**config.mk**
```make
export PLATFORM = ihp-sg13g2
export DESIGN_NAME = reg_file
export DESIGN_NICKNAME = d
export VERILOG_FILES = /design/src/rtl/reg_file.sv
export SDC_FILE = /design/constraint.sdc
export NUM_CORES = 2
export LEC_CHECK = 0
export ABC_AREA = 1
export BUFFER_PORTS_ARGS = -buffer_cell sg13g2_buf_2
export CORE_MARGIN = 24
export CORE_UTILIZATION = 48
export CTS_CLUSTER_DIAMETER = 50
export DETAILED_ROUTE_END_ITERATION = 8
export GPL_ROUTABILITY_DRIVEN = 0
export GPL_TIMING_DRIVEN = 0
export PLACE_DENSITY = 0.65
export SYNTH_ARGS = -nofsm -noshare
export SYNTH_HDL_FRONTEND = slang
export SYNTH_SLANG_ARGS = --single-unit
```
**constraint.sdc**
```tcl
create_clock -name clk -period 40.7 [get_ports clk]
set_clock_uncertainty 0.05 [all_clocks]
set_input_delay 4.07 -clock clk [delete_from_list [all_inputs] [get_ports clk]]
set_output_delay 4.07 -clock clk [all_outputs]
set_load 0.005 [all_outputs]
```
**src/rtl/reg_file.sv**
```systemverilog
// Architectural register file with per-register rename tags (busy + ROB index).
// Reads are combinational with a same-cycle commit bypass; x0 is hardwired to zero.
module reg_file #(
  parameter int REG_NUM   = 32,
  parameter int ROB_IDX_W = 4,
  parameter int DATA_W    = 32
) (
  input  logic                 clk,
  input  logic                 rst_in,
  input  logic                 rdy_in,
  input  logic                 roll_back,
  input  logic                 de_rename_en,
  input  logic [4:0]           de_rename_rd,
  input  logic [ROB_IDX_W-1:0] de_rename_rob_idx,
  input  logic [4:0]           rs1_idx,
  input  logic [4:0]           rs2_idx,
  output logic                 rs1_busy,
  output logic [ROB_IDX_W-1:0] rs1_dep,
  output logic [DATA_W-1:0]    rs1_val,
  output logic                 rs2_busy,
  output logic [ROB_IDX_W-1:0] rs2_dep,
  output logic [DATA_W-1:0]    rs2_val,
  input  logic                 rf_in_en,
  input  logic [ROB_IDX_W-1:0] rf_rob_idx_in,
  input  logic [4:0]           rf_dest_in,
  input  logic [DATA_W-1:0]    rf_val_in
);

  logic [DATA_W-1:0]    val_r  [REG_NUM];
  logic                 busy_r [REG_NUM];
  logic [ROB_IDX_W-1:0] dep_r  [REG_NUM];

  logic commit_ok;
  logic rename_ok;
  logic commit_clears;

  assign commit_ok     = rf_in_en && (rf_dest_in != 5'd0);
  assign rename_ok     = de_rename_en && !roll_back && (de_rename_rd != 5'd0);
  // Only the newest writer's commit may release the tag; an older one leaves it alone.
  assign commit_clears = busy_r[rf_dest_in] && (dep_r[rf_dest_in] == rf_rob_idx_in);

  // State update: commit writes value, rename overrides tag, roll_back clears all tags.
  always_ff @(posedge clk or posedge rst_in) begin
    if (rst_in) begin
      for (int i = 0; i < REG_NUM; i++) begin
        val_r[i]  <= {DATA_W{1'b0}};
        busy_r[i] <= 1'b0;
        dep_r[i]  <= {ROB_IDX_W{1'b0}};
      end
    end else if (rdy_in) begin
      if (commit_ok) begin
        val_r[rf_dest_in] <= rf_val_in;
        if (commit_clears) begin
          busy_r[rf_dest_in] <= 1'b0;
        end
      end
      if (roll_back) begin
        for (int i = 0; i < REG_NUM; i++) begin
          busy_r[i] <= 1'b0;
          dep_r[i]  <= {ROB_IDX_W{1'b0}};
        end
      end else if (rename_ok) begin
        busy_r[de_rename_rd] <= 1'b1;
        dep_r[de_rename_rd]  <= de_rename_rob_idx;
      end
    end
  end

  // Source 1 lookup with commit bypass; same-cycle renames are deliberately not visible.
  always_comb begin
    rs1_busy = 1'b0;
    rs1_dep  = {ROB_IDX_W{1'b0}};
    rs1_val  = {DATA_W{1'b0}};
    if (rs1_idx == 5'd0) begin
      rs1_busy = 1'b0;
    end else if (rf_in_en && (rf_dest_in == rs1_idx) && busy_r[rs1_idx] &&
                 (dep_r[rs1_idx] == rf_rob_idx_in)) begin
      rs1_val = rf_val_in;
    end else begin
      rs1_busy = busy_r[rs1_idx];
      rs1_dep  = busy_r[rs1_idx] ? dep_r[rs1_idx] : {ROB_IDX_W{1'b0}};
      rs1_val  = val_r[rs1_idx];
    end
  end

  // Source 2 lookup, identical to source 1.
  always_comb begin
    rs2_busy = 1'b0;
    rs2_dep  = {ROB_IDX_W{1'b0}};
    rs2_val  = {DATA_W{1'b0}};
    if (rs2_idx == 5'd0) begin
      rs2_busy = 1'b0;
    end else if (rf_in_en && (rf_dest_in == rs2_idx) && busy_r[rs2_idx] &&
                 (dep_r[rs2_idx] == rf_rob_idx_in)) begin
      rs2_val = rf_val_in;
    end else begin
      rs2_busy = busy_r[rs2_idx];
      rs2_dep  = busy_r[rs2_idx] ? dep_r[rs2_idx] : {ROB_IDX_W{1'b0}};
      rs2_val  = val_r[rs2_idx];
    end
  end

endmodule

```
==> flow_summary_export.csv <==
group,metric,value,unit
setup_path,worstPathRequired,36580,ps
drt,dr_wl_metal4,171000,um
drt,top_layer_used,"Metal5",
die,tapCellCount,0,
pwr,ir_worst_vdd,884,uV
sta,worstMarginPinSlew,897,ps
die,core-area,262000,um^2
placement,portBuffers,118,
synthesis,ys_types,36,
placement,dpl_cell_area,135000,um^2
clock_network,cts_htree_levels,5,
sta,period_share,33.7,%
synthesis,syn_inst,8961,
sta,slew_headroom,64.2,%
final_layout,layout-drive-gt1-share,12.5,%
clock_network,clock_sinks,1152,
hold_path,hold_class,"reg -> reg",
sta,finalSetupTns,0,ps
sta,fmax,72.9,MHz
grt,grt_overflow,0,
synthesis,yosys_register_bits,1152,
final_layout,syn_to_final_growth,18.0,%
die,die-height,561,um
grt,grt_pass1_vias,77600,
placement,dpl.hpwl,558000,um
sta,drv_slew,0,
setup_path,endpoint_kind,"output pin",
drt,dr_wl_metal3,247000,um
clock_network,clock_path_buffers,4,
sta,hold_violations,0,
clock_network,post_cts.repair.setup_buffers,0,
final_layout,fin_area,149000,um^2
synthesis,synth_ff_type,"dfrbpq_1",
setup_path,crit_arrival,9600,ps
synthesis,avgSynthCellArea,14.1,um^2
synthesis,synth_area,126000,um^2
sta,period_needed,13720,ps
pwr,fin_total_pwr,3.83,mW
setup_path,critPathKind,"in -> out",
synthesis,synth_commonest_cells,"o21ai_1, nand2_1, dfrbpq_1, a21oi_1, nand3_1",
drt,avgRoutedWirePerCell,66.3,um
synthesis,synth_largest_area_cell,"dfrbpq_1",
grt,grt_start_max_net_pins,17,
setup_path,worstPathMaxFanout,8,
clock_network,cts_tree,"built",
clock_network,ctsHoldBuffers,0,
die,io_pins,140,
drt,routed_wl,694000,um
sta,grt_setup_unrepaired,"false",
die,initial_core_util,48.3,%
flow_run,maxCapViolCount,0,
status,violations,"design-rule violations, max-fanout violations",
drt,firstDrtPassIters,9,
die,dieArea,315000,um^2
final_layout,nNetsFinal,10400,
drt,wl_metal2,208000,um
grt,grt_pass1_wl,869000,um
synthesis,synth_area_leaders,"dfrbpq_1, o21ai_1, nand2_1, a21oi_1, nand3_1",
clock_network,clkTransAtPathRegs,20,ps
sta,drv_fanout,1,
drt,ant_nets,0,
clock_network,root_buffer,"buf_16",
clock_network,cts-resized-gates,0,
synthesis,netlist.area_leader.share,44.6,%
clock_network,clk-insertion-delay-late,670,ps
synthesis,synth_warnings,1,
drt,vias,92600,
synthesis,synth_nets,9027,
synthesis,synth_most_common_cell,"o21ai_1",
setup_path,start_kind,"primary input",
status,status,"finished with violations",
drt,drcViolationCount,288,
die,core.rowCount,135,
synthesis,yosysSeqAreaShare,44.6,%
die,die_w,561,um
pwr,p_leak,8000,nW
drt,drt_first_iter_violations,20400,
sta,finalSetupViolCount,0,
drt,post_drt_via_cell_ratio,8.84,
grt,grt_antenna_before_repair,7,
pwr,p_per_area,25.7,nW/um^2
grt,grtUsageTotal,27.2,%
final_layout,utilization,57.0,%
clock_network,cts_buffers,251,
[power by group]
group          total [mW]  switching [mW]  internal (mW)
Combinational       0.469           0.339          0.128
Sequential           1.79          0.0801           1.70
Clock                1.58           0.475           1.10
[through the flow]
stage,cells,hold slack [ps],worst slack (ps)
4_1_cts,10500,238,27770
2_1_floorplan,8961,217,17090
6_report,10500,233,26980
3_5_place_dp,10100,231,27780
3_3_place_gp,9079,227,8020
5_1_grt,10500,243,27510
[area by class of cell]
cell class	count	area (um^2)
Inverter	505	2850
Fill cell	14500	113000
Sequential cell	1152	56400
Antenna cell	7	38.1
Multi-Input combinational cell	6369	56900
Clock buffer	314	13800
Buffer	935	10300
Timing Repair Buffer	1112	8280
Clock inverter	85	642
[critical path: stages]
cell,delay [ps]
buf_2,70
buf_8,80
buf_1,300
nor2_2,130
buf_8,110
buf_8,70
buf_1,320
buf_16,180
buf_1,450
buf_2,270
buf_1,440
buf_4,270
buf_1,570
buf_2,310
buf_1,490
a22oi_1,210
a21oi_1,360
o21ai_1,230
nand2_1,80
nand2_1,60
nor2_1,230
buf_2,150
[cells by family after synthesis]
logic type             count (synthesis)  share of synthesized area, %
AO/OA/AOI/OAI                       3207                          23.9
AND/OR/NAND/NOR                     3108                          20.3
flip-flops                          1152                          44.6
XOR/XNOR                               7                        0.0803
multiplexers                          47                         0.674
buffers and inverters               1440                          10.4
[registers in the layout, indices dropped and copies added (netlist names)]
signal  flops
val_r     992
dep_r     128
busy_r     32
[placed cells by master, fill, tap and decap left out, drive strengths merged]
cell type    netlist  layout
a21oi            942     942
nand2           1654    1654
antennanp          0       7
a221oi            31      31
xnor2              6       6
buf              934    2360
nor2b             37      37
nand2b           282     282
nand3            573     573
nor4              14      14
xor2               1       1
or2                3       3
nor2             406     406
a21o             101     101
and3               3       3
mux2              47      47
dfrbpq          1152    1152
nand4             15      15
and2               7       7
o21ai           1794    1794
dlygate4sd2        1       1
nand3b            77      77
a22oi            339     339
nor3              33      33
or4                4       4
inv              505     590
[path summary, 6_finish.rpt]
path	startpoint	to	slack [ps]	cells past startpoint
max reg2reg	dep_r[105]$_DFFE_PP0P_	busy_r[11]$_DFFE_PP0P_	38070	21
min	val_r[153]$_DFFE_PP0P_	val_r[153]$_DFFE_PP0P_	230	2
min reg2reg	val_r[153]$_DFFE_PP0P_	val_r[153]$_DFFE_PP0P_	230	2
min in group asynchronous	rst_in	val_r[33]$_DFFE_PP0P_	4410	5
max in group asynchronous	rst_in	val_r[794]$_DFFE_PP0P_	34790	9
max	rs2_idx[1]	rs2_val[23]	26980	22
[layer usage]
metal	vias up	global-route usage, %
Metal5	-	5.16
Metal2	41400	47.1
Metal3	11400	38.7
Metal4	5582	19.9
Metal1	34300	-
(Power assumes the default switching activity.)
